<file path="src/rtl/mem_stage.sv">
// rtl/mem_stage.sv - RISC-V memory stage: data-bus handshake, lane steering, MEM/WB register
package mem_stage_pkg;
    typedef enum logic [1:0] {
        RES_ALU = 2'd0,
        RES_MEM = 2'd1,
        RES_PC4 = 2'd2,
        RES_CSR = 2'd3
    } result_src_e;
endpackage

module mem_stage
    import mem_stage_pkg::*;
#(
    parameter bit WAIT_STORE_RSP = 1'b1
) (
    input  logic        clk_i,
    input  logic        rstn_i,
    input  logic        valid_i,
    input  logic        is_load_i,
    input  logic        is_store_i,
    input  logic [1:0]  mem_size_i,
    input  logic        load_unsigned_i,
    input  logic [31:0] alu_result_i,
    input  logic [31:0] store_data_i,
    input  logic        write_rd_i,
    input  result_src_e result_srcM_i,
    input  logic [4:0]  rd_addr_i,
    input  logic [31:0] csr_rdata_i,
    output logic        dmem_req_o,
    output logic        dmem_we_o,
    output logic [3:0]  dmem_be_o,
    output logic [31:0] dmem_addr_o,
    output logic [31:0] dmem_wdata_o,
    input  logic        dmem_gnt_i,
    input  logic        dmem_rvalid_i,
    input  logic [31:0] dmem_rdata_i,
    output logic        stall_o,
    output logic        misaligned_o,
    output logic        write_rd_o,
    output result_src_e result_srcW_o,
    output logic [4:0]  rd_addr_o,
    output logic [31:0] alu_result_o,
    output logic [31:0] lsu_rdata_o,
    output logic [31:0] csr_rdata_o
);

    typedef enum logic [1:0] {
        S_IDLE        = 2'd0,
        S_WAIT_GNT    = 2'd1,
        S_WAIT_RVALID = 2'd2
    } state_e;

    state_e      state_q, state_d;
    logic        write_rd_q, write_rd_d;
    result_src_e result_src_q, result_src_d;
    logic [4:0]  rd_addr_q, rd_addr_d;
    logic [31:0] alu_result_q, alu_result_d;
    logic [31:0] lsu_rdata_q, lsu_rdata_d;
    logic [31:0] csr_rdata_q, csr_rdata_d;

    logic        mem_op;
    logic        misaligned;
    logic        access;
    logic        store_fast;
    logic        req;
    logic        rsp_done;
    logic        gnt_done;
    logic        stall;
    logic [1:0]  byte_off;
    logic [3:0]  be;
    logic [31:0] wdata;
    logic [31:0] shifted;
    logic [31:0] load_ext;

    assign byte_off   = alu_result_i[1:0];
    assign mem_op     = valid_i & (is_load_i | is_store_i);
    assign store_fast = is_store_i & ~WAIT_STORE_RSP;

    always_comb begin
        misaligned = 1'b0;
        be         = 4'b1111;
        wdata      = store_data_i;
        case (mem_size_i)
            2'd0: begin
                be    = 4'b0001 << byte_off;
                wdata = {4{store_data_i[7:0]}};
            end
            2'd1: begin
                misaligned = byte_off[0];
                be         = 4'b0011 << {byte_off[1], 1'b0};
                wdata      = {2{store_data_i[15:0]}};
            end
            default: begin
                misaligned = |byte_off;
            end
        endcase
    end

    assign access = mem_op & ~misaligned;

    // Load data arrives word-aligned; shift the addressed lane down to bit 0 before extending.
    always_comb begin
        shifted  = dmem_rdata_i >> {byte_off, 3'b000};
        load_ext = shifted;
        case (mem_size_i)
            2'd0: load_ext = load_unsigned_i ? {24'h0, shifted[7:0]}
                                             : {{24{shifted[7]}}, shifted[7:0]};
            2'd1: load_ext = load_unsigned_i ? {16'h0, shifted[15:0]}
                                             : {{16{shifted[15]}}, shifted[15:0]};
            default: load_ext = shifted;
        endcase
    end

    always_comb begin
        state_d  = state_q;
        req      = 1'b0;
        rsp_done = 1'b0;
        case (state_q)
            S_IDLE: begin
                if (access) begin
                    req = 1'b1;
                    if (dmem_gnt_i) begin
                        state_d = store_fast ? S_IDLE : S_WAIT_RVALID;
                    end else begin
                        state_d = S_WAIT_GNT;
                    end
                end
            end
            S_WAIT_GNT: begin
                req = 1'b1;
                if (dmem_gnt_i) begin
                    state_d = store_fast ? S_IDLE : S_WAIT_RVALID;
                end
            end
            S_WAIT_RVALID: begin
                if (dmem_rvalid_i) begin
                    state_d  = S_IDLE;
                    rsp_done = 1'b1;
                end
            end
            default: state_d = S_IDLE;
        endcase
    end

    // A store that needs no response retires in its grant cycle.
    assign gnt_done = req & dmem_gnt_i & store_fast;
    assign stall    = access & ~rsp_done & ~gnt_done;

    always_comb begin
        write_rd_d   = write_rd_q;
        result_src_d = result_src_q;
        rd_addr_d    = rd_addr_q;
        alu_result_d = alu_result_q;
        lsu_rdata_d  = lsu_rdata_q;
        csr_rdata_d  = csr_rdata_q;
        if (stall || (mem_op && misaligned)) begin
            write_rd_d = 1'b0;
        end else begin
            write_rd_d   = valid_i & write_rd_i;
            result_src_d = result_srcM_i;
            rd_addr_d    = rd_addr_i;
            alu_result_d = alu_result_i;
            csr_rdata_d  = csr_rdata_i;
            if (rsp_done && is_load_i) begin
                lsu_rdata_d = load_ext;
            end
        end
    end

    always_ff @(posedge clk_i or negedge rstn_i) begin
        if (!rstn_i) begin
            state_q      <= S_IDLE;
            write_rd_q   <= 1'b0;
            result_src_q <= RES_ALU;
            rd_addr_q    <= 5'd0;
            alu_result_q <= 32'h0;
            lsu_rdata_q  <= 32'h0;
            csr_rdata_q  <= 32'h0;
        end else begin
            state_q      <= state_d;
            write_rd_q   <= write_rd_d;
            result_src_q <= result_src_d;
            rd_addr_q    <= rd_addr_d;
            alu_result_q <= alu_result_d;
            lsu_rdata_q  <= lsu_rdata_d;
            csr_rdata_q  <= csr_rdata_d;
        end
    end

    assign dmem_req_o    = req;
    assign dmem_we_o     = is_store_i;
    assign dmem_be_o     = be;
    assign dmem_addr_o   = {alu_result_i[31:2], 2'b00};
    assign dmem_wdata_o  = wdata;
    assign stall_o       = stall;
    assign misaligned_o  = mem_op & misaligned;
    assign write_rd_o    = write_rd_q;
    assign result_srcW_o = result_src_q;
    assign rd_addr_o     = rd_addr_q;
    assign alu_result_o  = alu_result_q;
    assign lsu_rdata_o   = lsu_rdata_q;
    assign csr_rdata_o   = csr_rdata_q;

endmodule

</file>
<file path="config.mk">
export PLATFORM = ihp-sg13g2
export DESIGN_NAME = mem_stage
export DESIGN_NICKNAME = d
export VERILOG_FILES = /design/src/rtl/mem_stage.sv
export SDC_FILE = /design/constraint.sdc
export NUM_CORES = 1
export LEC_CHECK = 0
export ABC_CLOCK_PERIOD_IN_PS = 950
export BUFFER_PORTS_ARGS = -buffer_cell sg13g2_buf_4
export CELL_PAD_IN_SITES_DETAIL_PLACEMENT = 2
export CELL_PAD_IN_SITES_GLOBAL_PLACEMENT = 2
export CORE_AREA = 20 20 217 220
export CTS_CLUSTER_DIAMETER = 150
export CTS_CLUSTER_SIZE = 7
export DETAILED_ROUTE_END_ITERATION = 8
export DIE_AREA = 0 0 237 240
export PLACE_DENSITY_LB_ADDON = 0.05
export SETUP_SLACK_MARGIN = 0.05
export SYNTH_ARGS = -nofsm -noshare
export SYNTH_HDL_FRONTEND = slang
export SYNTH_SLANG_ARGS = --single-unit
</file>
<file path="constraint.sdc">
create_clock -name clk_i -period 0.95 [get_ports clk_i]
set_input_delay 0.0475 -clock clk_i [delete_from_list [all_inputs] [get_ports clk_i]]
set_output_delay 0.0475 -clock clk_i [all_outputs]
set_load 0.01 [all_outputs]
</file>
==> results.cfg, run 1 <==
[floorplanning]
placementRows = 52
die_outline_area_um2 = 56900
chipHeight_um = 240
io_pins = 322
die_x_um = 237
start_util_pct = 25.8
core_area_um2 = 38700
tap_count = 0

[setup_path]
critical_path_peak_fanout = 5
worst_path_largest_cell_delay_ns = 0.22
crit_chain = nor2b_2, nand3_1, or2_2, buf_1, buf_8, mux2_1
worstReg2RegStart = state_q[1]
arrival_time_at_the_worst_endpoint_ns = 1.25
timing.critical_path.slowest_stage_cell = or2_2
regToRegSetupSlack_ns = -0.12
worst_setup_path_end_kind = register
startpoint_type = register
path_class = register to register
path_delay_family = simple AND/OR/NAND/NOR gates
timing.critical_path.from = state_q[1]
cp.required_ns = 1.14
worst-path-buf-inv = 2

[routing]
drtAntennaViolNets = 0
detailroute.via_count = 5215
route.detailed.wl_per_inst_um = 37.9
drt-vias-per-instance = 5.37
wirelength_um = 36800
remaining_drc_errors = 0
initialDrtViolationCount = 124
firstDrtPassIters = 4

[pwr]
power.static_leakage_nw = 1490
p_per_area_nw_per_um2 = 866
ir_worst_vdd_mv = 13.4
power_mw = 15.3

[finish]
area_delta_synth_final_pct = 77.9
drive_gt1_share_pct = 43.8
final_instance_area_um2 = 17700
antennaDiodeCount = 0
finish.net_count = 1113
utilization_pct = 45.8

[sta]
drv_fanout = 1
layout_worst_path_cycle_share_pct = 112
fin_hold_ws_ns = 0.0396
max-slew-margin-rel_pct = 90.4
setup_viol_count_final = 104
fmax_ghz = 0.936
tightest_slew_ns = 0.242
min_period_ns = 1.07
final-max-slew-violation-count = 0
final.setup.worst_slack_ns = -0.119
grt_setup_unrepaired = true
finalHoldViolCount = 0
timing.clock.skew_ns = 0.00255
tns_ns = -8.76

[synth]
synth.cells.most_frequent = 106 x dfrbpq_1, 104 x mux2_1, 50 x buf_1, 36 x o21ai_1, 26 x inv_1
seq_area_frac_synth_pct = 52.1
post-synth-top-count-cell = dfrbpq_1
most_common_flop_cell_mapped_by_yosys = dfrbpq_1
synth-warning-count = 1
post-synth-top-area-fraction_pct = 52.1
synthCells = 508
syn-mean-instance-area_um2 = 19.6
synthDominantAreaCellType = dfrbpq_1
synth.lib_cells_used.distinct = 29
mappedNetlistArea_um2 = 9960
synth.ff_latch_count = 106
synth_area_leaders = dfrbpq_1 52%, mux2_1 19%, buf_1 3.6%, o21ai_1 3.3%, buf_8 3.1%

[cts]
longest_clk_path_bufs = 2
clockRootBuffer = buf_8
clkTransAtPathRegs_ns = 0.03
cts-buffers-inserted = 17
clk-insertion-delay-late_ns = 0.30
cts_tree = done
cts_sinks = 106
clock_tree.htree_level_count = 4

[global_routing]
first_pass_grt_wire_length_um = 52300
grt_pass1_vias = 6214
grt_antenna_before_repair = 0
total_global_route_track_usage_pct = 8.45
overflow = 0
grt_max_degree = 17

[placed_design]
port_buffers = 319
detailed_place.area_um2 = 14900
gpl.final_weighted_congestion = 0.620
place.detailed.hpwl_um = 30300

[status]
run_status = finished, violations left
failing_checks = max-fanout violations, negative setup slack

[worst_hold_path]
hold_class = primary input to asynchronous set/reset pin

[run]
max-cap-violations = 0
[routing by layer]
metal / routed length [µm] / up-vias / track usage (%)
Metal1: - / 2722 / -
Metal5: 0 / - / 0
Metal2: 20100 / 2476 / 20.6
Metal4: 75 / 0 / 0.00756
Metal3: 16600 / 17 / 13.8
[final timing paths]
| path | to | depth (start not counted) |
|---|---|---|
| min in group clk_i | lsu_rdata_o[11] | 3 |
| min reg2reg | lsu_rdata_o[13] | 2 |
| max in group asynchronous | alu_result_o[10] | 3 |
| min | lsu_rdata_o[21] | 2 |
| max reg2reg | lsu_rdata_o[2] | 6 |
| max | lsu_rdata_o[2] | 6 |
[per-stage QoR]
step / std cells / worst slack (ns)
CTS: 965 / -0.0927
global route: 971 / -0.187
detailed placement: 853 / -0.195
finish: 971 / -0.119
global placement: 853 / -0.149
floorplan: 509 / -0.00924
[flip-flops by register name, indices dropped and copies added (netlist names)]
name / cells
write_rd_o: 1
alu_result_o: 32
csr_rdata_o: 32
lsu_rdata_o: 32
state_q: 2
result_srcW_o: 2
rd_addr_o: 5
[cell families after synthesis]
logic type / count (synthesis) / share of synthesized area (%)
compound gates: 92 / 9.34
simple gates: 95 / 8.29
mux: 105 / 19.3
flops: 106 / 52.1
other cells: 1 / 0.0729
buf+inv: 109 / 10.9
[where the power goes]
part           total, mW  switching, mW  internal, mW
registers           7.58          0.396          7.19
clock network       3.92           1.37          2.54
logic               3.85           1.45          2.40
total               15.3           3.22          12.1
[cell usage in the layout (no fill, tap or decap), types with 2 or more instances in the layout]
master	Yosys	layout
o21ai_1	36	36
a221oi_1	8	8
and2_1	11	10
dlygate4sd3_1	0	73
nand2_1	25	24
a21oi_2	1	2
buf_8	13	25
nor2_2	1	3
a21oi_1	25	24
nor3_1	25	20
mux2_1	104	104
buf_2	8	27
buf_16	1	32
buf_1	50	58
nor2_1	4	2
buf_4	10	323
dfrbpq_1	106	105
nor2b_2	1	2
nor2b_1	13	12
a21o_1	4	4
a22oi_1	18	18
tielo	1	2
or2_1	3	2
nand2b_1	9	9
nor3_2	1	6
inv_1	26	32
[repair_timing]
item | CTS | global route
gates resized for setup | 42 | 39
endpoints found under the setup margin | 110 | 120
setup buffers | 16 | 12
pin swaps | 16 | 15
hold buffers | 73 | 0
hold endpoints to repair | 72 | 0
[area by class of cell]
cell class	count	area, µm²
fillers	2374	21000
clock buffers	17	749
tie cells	2	14.5
multi-input cells	292	3740
flip-flops and latches	106	5190
repair buffers	521	7840
inverters	27	149
clock inverters	6	32.7
No activity file was read; power rests on OpenSTA's default activity.
==> run 2, diff against run 1 <==
Settings changed: PLACE_DENSITY_LB_ADDON 0.05 to 0.1.
==> run 2 against run 1 <==
Compared with the run above:
- non-clock buffer count up 1
- routed wire length down 0.39%
- setup slack better by 0.027 ns
- register-to-register slack better by 0.03 ns
- highest routed layer unchanged
- sequential power about the same
- worst hold slack lost 0.00080 ns
- combinational power is 1% higher
- via count rose by 0.42%
- die area stayed put
- critical path depth stayed put
- the run still ends with max-fanout violations, negative setup slack unresolved
- first-iteration DRC count grew 36%
- final area is 0.70% higher
==> results.cfg, run 2 (synthesis gave the netlist of run 1 again) <==
[floorplanning]
tap_count = 0
die_x_um = 237
chipHeight_um = 240
io_pins = 322
placementRows = 52
core_area_um2 = 38700
die_outline_area_um2 = 56900
start_util_pct = 25.8

[finish]
multi_input_gate_area_um2 = 3740
final_common_cell = buf_4
utilization_pct = 46.1
area_delta_synth_final_pct = 79.1
finish.net_count = 1114
seqCellArea_um2 = 5190
drive_gt1_share_pct = 43.1
filler_cell_count = 2355
layout_common_cells = 323 x buf_4, 105 x dfrbpq_1, 104 x mux2_1
antennaDiodeCount = 0

[placed_design]
pre_cts_slack_ns = -0.232
port_buffers = 319
gpl.final_weighted_congestion = 0.613
place.detailed.hpwl_um = 28600

[global_routing]
grt_pass1_vias = 6187
grt_max_degree = 17
overflow = 0
total_global_route_track_usage_pct = 8.37
first_pass_grt_wire_length_um = 52400
grt_antenna_before_repair = 0

[setup_path]
path_delay_family = simple AND/OR/NAND/NOR gates
worst-path-buf-inv = 2
startpoint_type = register
crit_cells = 6
worst_path_largest_cell_delay_ns = 0.22
arrival_time_at_the_worst_endpoint_ns = 1.23
timing.critical_path.slowest_stage_cell = or2_2
path_class = register to register
ff2ff_path_depth = 6
crit_chain = nor2b_2, nand3_1, or2_2, buf_2, buf_8, mux2_1
cp.required_ns = 1.14
critical_path_peak_fanout = 5
worst_setup_path_end_kind = register

[worst_hold_path]
whs_path_depth = 3
hold_class = primary input to register

[cts]
cts-buffers-inserted = 17
clock_tree.htree_level_count = 4
clk-insertion-delay-late_ns = 0.31
clockRootBuffer = buf_8
clkTransAtPathRegs_ns = 0.03
longest_clk_path_bufs = 2
cts_tree = done
cts_sinks = 106

[pwr]
p_per_area_nw_per_um2 = 862
power.static_leakage_nw = 1490
power_mw = 15.4
ir_worst_vdd_mv = 20.4

[routing]
route.detailed.wl_per_inst_um = 37.7
firstDrtPassIters = 4
drt-vias-per-instance = 5.39
wirelength_um = 36600
drtAntennaViolNets = 0
detailroute.via_count = 5237
initialDrtViolationCount = 169
remaining_drc_errors = 0

[sta]
layout_worst_path_cycle_share_pct = 110
max-slew-margin-rel_pct = 90.6
min_period_ns = 1.04
grt_setup_unrepaired = true
timing.clock.skew_ns = 0.00997
final-max-slew-violation-count = 0
finalHoldViolCount = 0
drv_fanout = 1
tightest_slew_ns = 0.235
fmax_ghz = 0.960
setup_viol_count_final = 98
tns_ns = -5.27
final.setup.worst_slack_ns = -0.0916

[status]
run_status = finished, violations left
failing_checks = max-fanout violations, negative setup slack

[run]
max-cap-violations = 0
## run 2: changes by cell type in the layout (fill, tap and decap cells not counted), sizes merged
cell,delta
dlygate4sd3,+1
## run 2: worst reg2reg max path, stage by stage (launching register included)
cell	delay (ns)
dfrbpq_1	0.18
nor2b_2	0.12
nand3_1	0.12
or2_2	0.22
buf_2	0.11
buf_8	0.07
mux2_1	0.12
## run 2: final cells by class
type / instances / share of cell area [%]
Timing Repair Buffer: 522 / 44.6
Tie cell: 2 / 0.0814
Clock buffer: 17 / 4.20
Sequential cell: 106 / 29.1
Clock inverter: 6 / 0.183
Inverter: 27 / 0.834
Multi-Input combinational cell: 292 / 21.0
## run 2: worst paths after layout
path	from	endpoint	slack, ns
min in group asynchronous	rstn_i	lsu_rdata_o[4]	0.06
min	alu_result_i[1]	alu_result_o[1]	0.04
max in group asynchronous	rstn_i	csr_rdata_o[27]	0.52
max	state_q[1]	lsu_rdata_o[6]	-0.09
min reg2reg	lsu_rdata_o[29]	lsu_rdata_o[29]	0.30
max reg2reg	state_q[1]	lsu_rdata_o[6]	-0.09
## run 2: per-stage QoR
stage	instance area [µm²]	hold slack (ns)	cells
floorplan	10100	0.100	509
global placement	14800	0.179	852
detailed placement	14800	0.185	852
CTS	17400	0.0194	961
global route	17800	0.0222	972
finish	17800	0.0388	972
## run 2: power breakdown
part           internal (mW)  switching, mW
logic                   2.43           1.46
clock network           2.54           1.36
registers               7.19          0.402
total                   12.2           3.23
## run 2: layer usage
| metal | GRT usage [%] | vias up | part of all wire (%) | wire, µm |
|---|---|---|---|---|
| Metal1 | - | 2730 | - | - |
| Metal2 | 20.8 | 2485 | 55 | 20200 |
| Metal3 | 13.4 | 22 | 44 | 16200 |
| Metal4 | 0 | 0 | 0.45 | 166 |
| Metal5 | 0 | - | 0 | 0 |
## run 2: repair_timing
item / CTS / global route
hold buffers: 74 / 0
setup buffers: 14 / 14
gates resized for setup: 52 / 42
endpoints found under the hold margin: 73 / 0
pin swaps: 23 / 16
setup endpoints to repair: 110 / 113
==> run 3, diff against run 2 <==
Settings changed: BUFFER_PORTS_ARGS -buffer_cell sg13g2_buf_4 to -buffer_cell sg13g2_buf_1.
==> run 3 against run 2 <==
Compared with the run above:
- register-to-register slack lost 0.12 ns
- via count grew 0.32%
- utilization shrank 5.6 points
- final area shrank 12%
- clock skew grew 0.019 ns
- global-route usage shrank 0.40 points
- power shrank 6.7%
- flip-flop and latch count is the same
- first-iteration DRC count shrank 4.1%
- die area is the same
- worst hold slack gained 0.021 ns
- combinational power shrank 25%
- the run still ends with max-fanout violations, negative setup slack unresolved
==> results.cfg, run 3 (synthesis gave the netlist of run 1 again) <==
[worst_hold_path]
min_to = alu_result_o[1]
holdCritStartpoint = alu_result_i[1]
whs_path_depth = 3
hold_class = primary input to register

[pwr]
ir_worst_vdd_mv = 15.4
power.share.clock_pct = 27.1
power_switching_share_pct = 21.5
power.share.combinational_pct = 20.4
power.switching_mw = 3.08
power_mw = 14.4
power.static_leakage_nw = 1550
cellInternalPower_mw = 11.3
p_per_area_nw_per_um2 = 916
pwr-share-seq_pct = 52.5

[routing]
detailroute.via_count = 5254
wirelength_um = 34400
remaining_drc_errors = 0
wl_metal3_um = 15900
detail_route.wirelength.metal2_um = 18400
route.detailed.wl_per_inst_um = 35.3
drtAntennaViolNets = 0
firstDrtPassIters = 4
drt-vias-per-instance = 5.38
initialDrtViolationCount = 162
routed-wl-metal4_um = 191

[setup_path]
worst-path-buf-inv = 5
worst_setup_path_end_kind = register
path_class = register to register
worst_path_largest_cell_delay_ns = 0.19
path_delay_family = buffers and inverters
critical_path_peak_fanout = 8
ff2ff_path_depth = 9
crit_chain = nor2b_2, buf_2, and2_2, a21oi_2, buf_8, buf_8, buf_16, buf_16, mux2_1
startpoint_type = register
timing.critical_path.slowest_stage_cell = dfrbpq_1
regToRegSetupSlack_ns = -0.21
regToRegEndpoint = alu_result_o[29]
cp.required_ns = 1.14
arrival_time_at_the_worst_endpoint_ns = 1.35
worstReg2RegStart = state_q[1]

[finish]
final_common_cell = buf_1
layout_common_cells = 372 x buf_1, 106 x dfrbpq_1, 104 x mux2_1
finish.net_count = 1118
seqCellArea_um2 = 5190
multi_input_gate_area_um2 = 3780
final_instance_area_um2 = 15700
filler_cell_count = 2559
drive_gt1_share_pct = 11.8
area_delta_synth_final_pct = 57.2
antennaDiodeCount = 0

[cts]
cts-buffers-inserted = 17
clock_tree.htree_level_count = 4
longest_clk_path_bufs = 2
clkTransAtPathRegs_ns = 0.03
clockRootBuffer = buf_8
clk-insertion-delay-late_ns = 0.31
cts_tree = done
cts_sinks = 106

[floorplanning]
io_pins = 322
start_util_pct = 25.8
tap_count = 0
core_area_um2 = 38700
die_outline_area_um2 = 56900
die_x_um = 237
placementRows = 52
chipHeight_um = 240

[global_routing]
grtUsagemetal3_pct = 13.1
grt_antenna_before_repair = 0
grtUsagemetal4_pct = 0
overflow = 0
grt-busiest-layer = Metal2
grt_max_degree = 17
total_global_route_track_usage_pct = 7.97
grt_pass1_vias = 6150
globalRoutemetal2Util_pct = 19.3
first_pass_grt_wire_length_um = 50200

[sta]
final-max-slew-violation-count = 0
tightest_slew_ns = 0.250
finalHoldViolCount = 0
tns_ns = -13.91
fmax_ghz = 0.861
setup_viol_count_final = 104
drv_fanout = 1
final.setup.worst_slack_ns = -0.211
timing.clock.skew_ns = 0.0287
min_period_ns = 1.16
max-slew-margin-rel_pct = 90.0
grt_setup_unrepaired = true
layout_worst_path_cycle_share_pct = 122

[status]
run_status = finished, violations left
failing_checks = max-fanout violations, negative setup slack

[placed_design]
gpl.final_weighted_congestion = 0.622
detailed_place.area_um2 = 12600
place.detailed.hpwl_um = 27600
port_buffers = 319

[run]
max-cap-violations = 0
-- run 3: cell count changes in the layout (fill, tap and decap cells not counted), sizes merged --
cell         previous run  this run
buf                   465       464
dlygate4sd3            74        79
-- run 3: repair_timing --
| action | 4_1_cts | 5_1_grt |
|---|---|---|
| hold endpoints to repair | 73 | 5 |
| hold buffers | 74 | 5 |
| pin swaps | 23 | 12 |
| endpoints found under the setup margin | 116 | 119 |
| setup buffers | 20 | 9 |
| gates resized for setup | 52 | 31 |
-- run 3: stage by stage --
stage | hold WS, ns | cells | setup slack, ns | util [%]
after floorplan | 0.100 | 509 | -0.00924 | -
after global placement | 0.176 | 849 | -0.168 | 32.7
after detailed placement | 0.179 | 849 | -0.198 | 32.7
after CTS | 0.0412 | 966 | -0.147 | 39.5
after global routing | 0.000592 | 976 | -0.205 | 40.5
final | 0.0600 | 976 | -0.211 | 40.5
-- run 3: worst min-delay path: cells and delay by family --
family | cells | cell delay (ns)
buf+inv | 2 | 0.15
mux | 1 | 0.11
-- run 3: layout make-up --
cell class,count,share of cell area (%)
Timing Repair Buffer,526,36.7
Sequential cell,106,33.1
Clock buffer,17,4.78
Clock inverter,6,0.208
Inverter,27,0.950
Multi-Input combinational cell,292,24.2
Tie cell,2,0.0927
-- run 3: worst max-delay path by stage --
stage,start,end,cells past startpoint
after global routing,state_q[1],csr_rdata_o[4],8
after floorplan,state_q[1],lsu_rdata_o[2],7
after global placement,alu_result_i[1],lsu_rdata_o[8],6
final,state_q[1],alu_result_o[29],9
after detailed placement,alu_result_i[1],lsu_rdata_o[13],7
after CTS,state_q[1],lsu_rdata_o[1],6
-- run 3: power groups by stage --
stage	sequential (mW)	combinational, mW	clock [mW]
floorplan	7.69	1.09	0
global placement	7.58	2.50	0
detailed placement	7.59	2.56	0
CTS	7.55	2.91	4.01
global route	7.62	3.24	4.22
finish	7.53	2.92	3.90
-- run 3: metal layers --
metal | part of all wire [%] | vias up
Metal4 | 0.55 | 0
Metal2 | 53 | 2502
Metal1 | - | 2727
Metal3 | 46 | 25
Metal5 | 0 | -
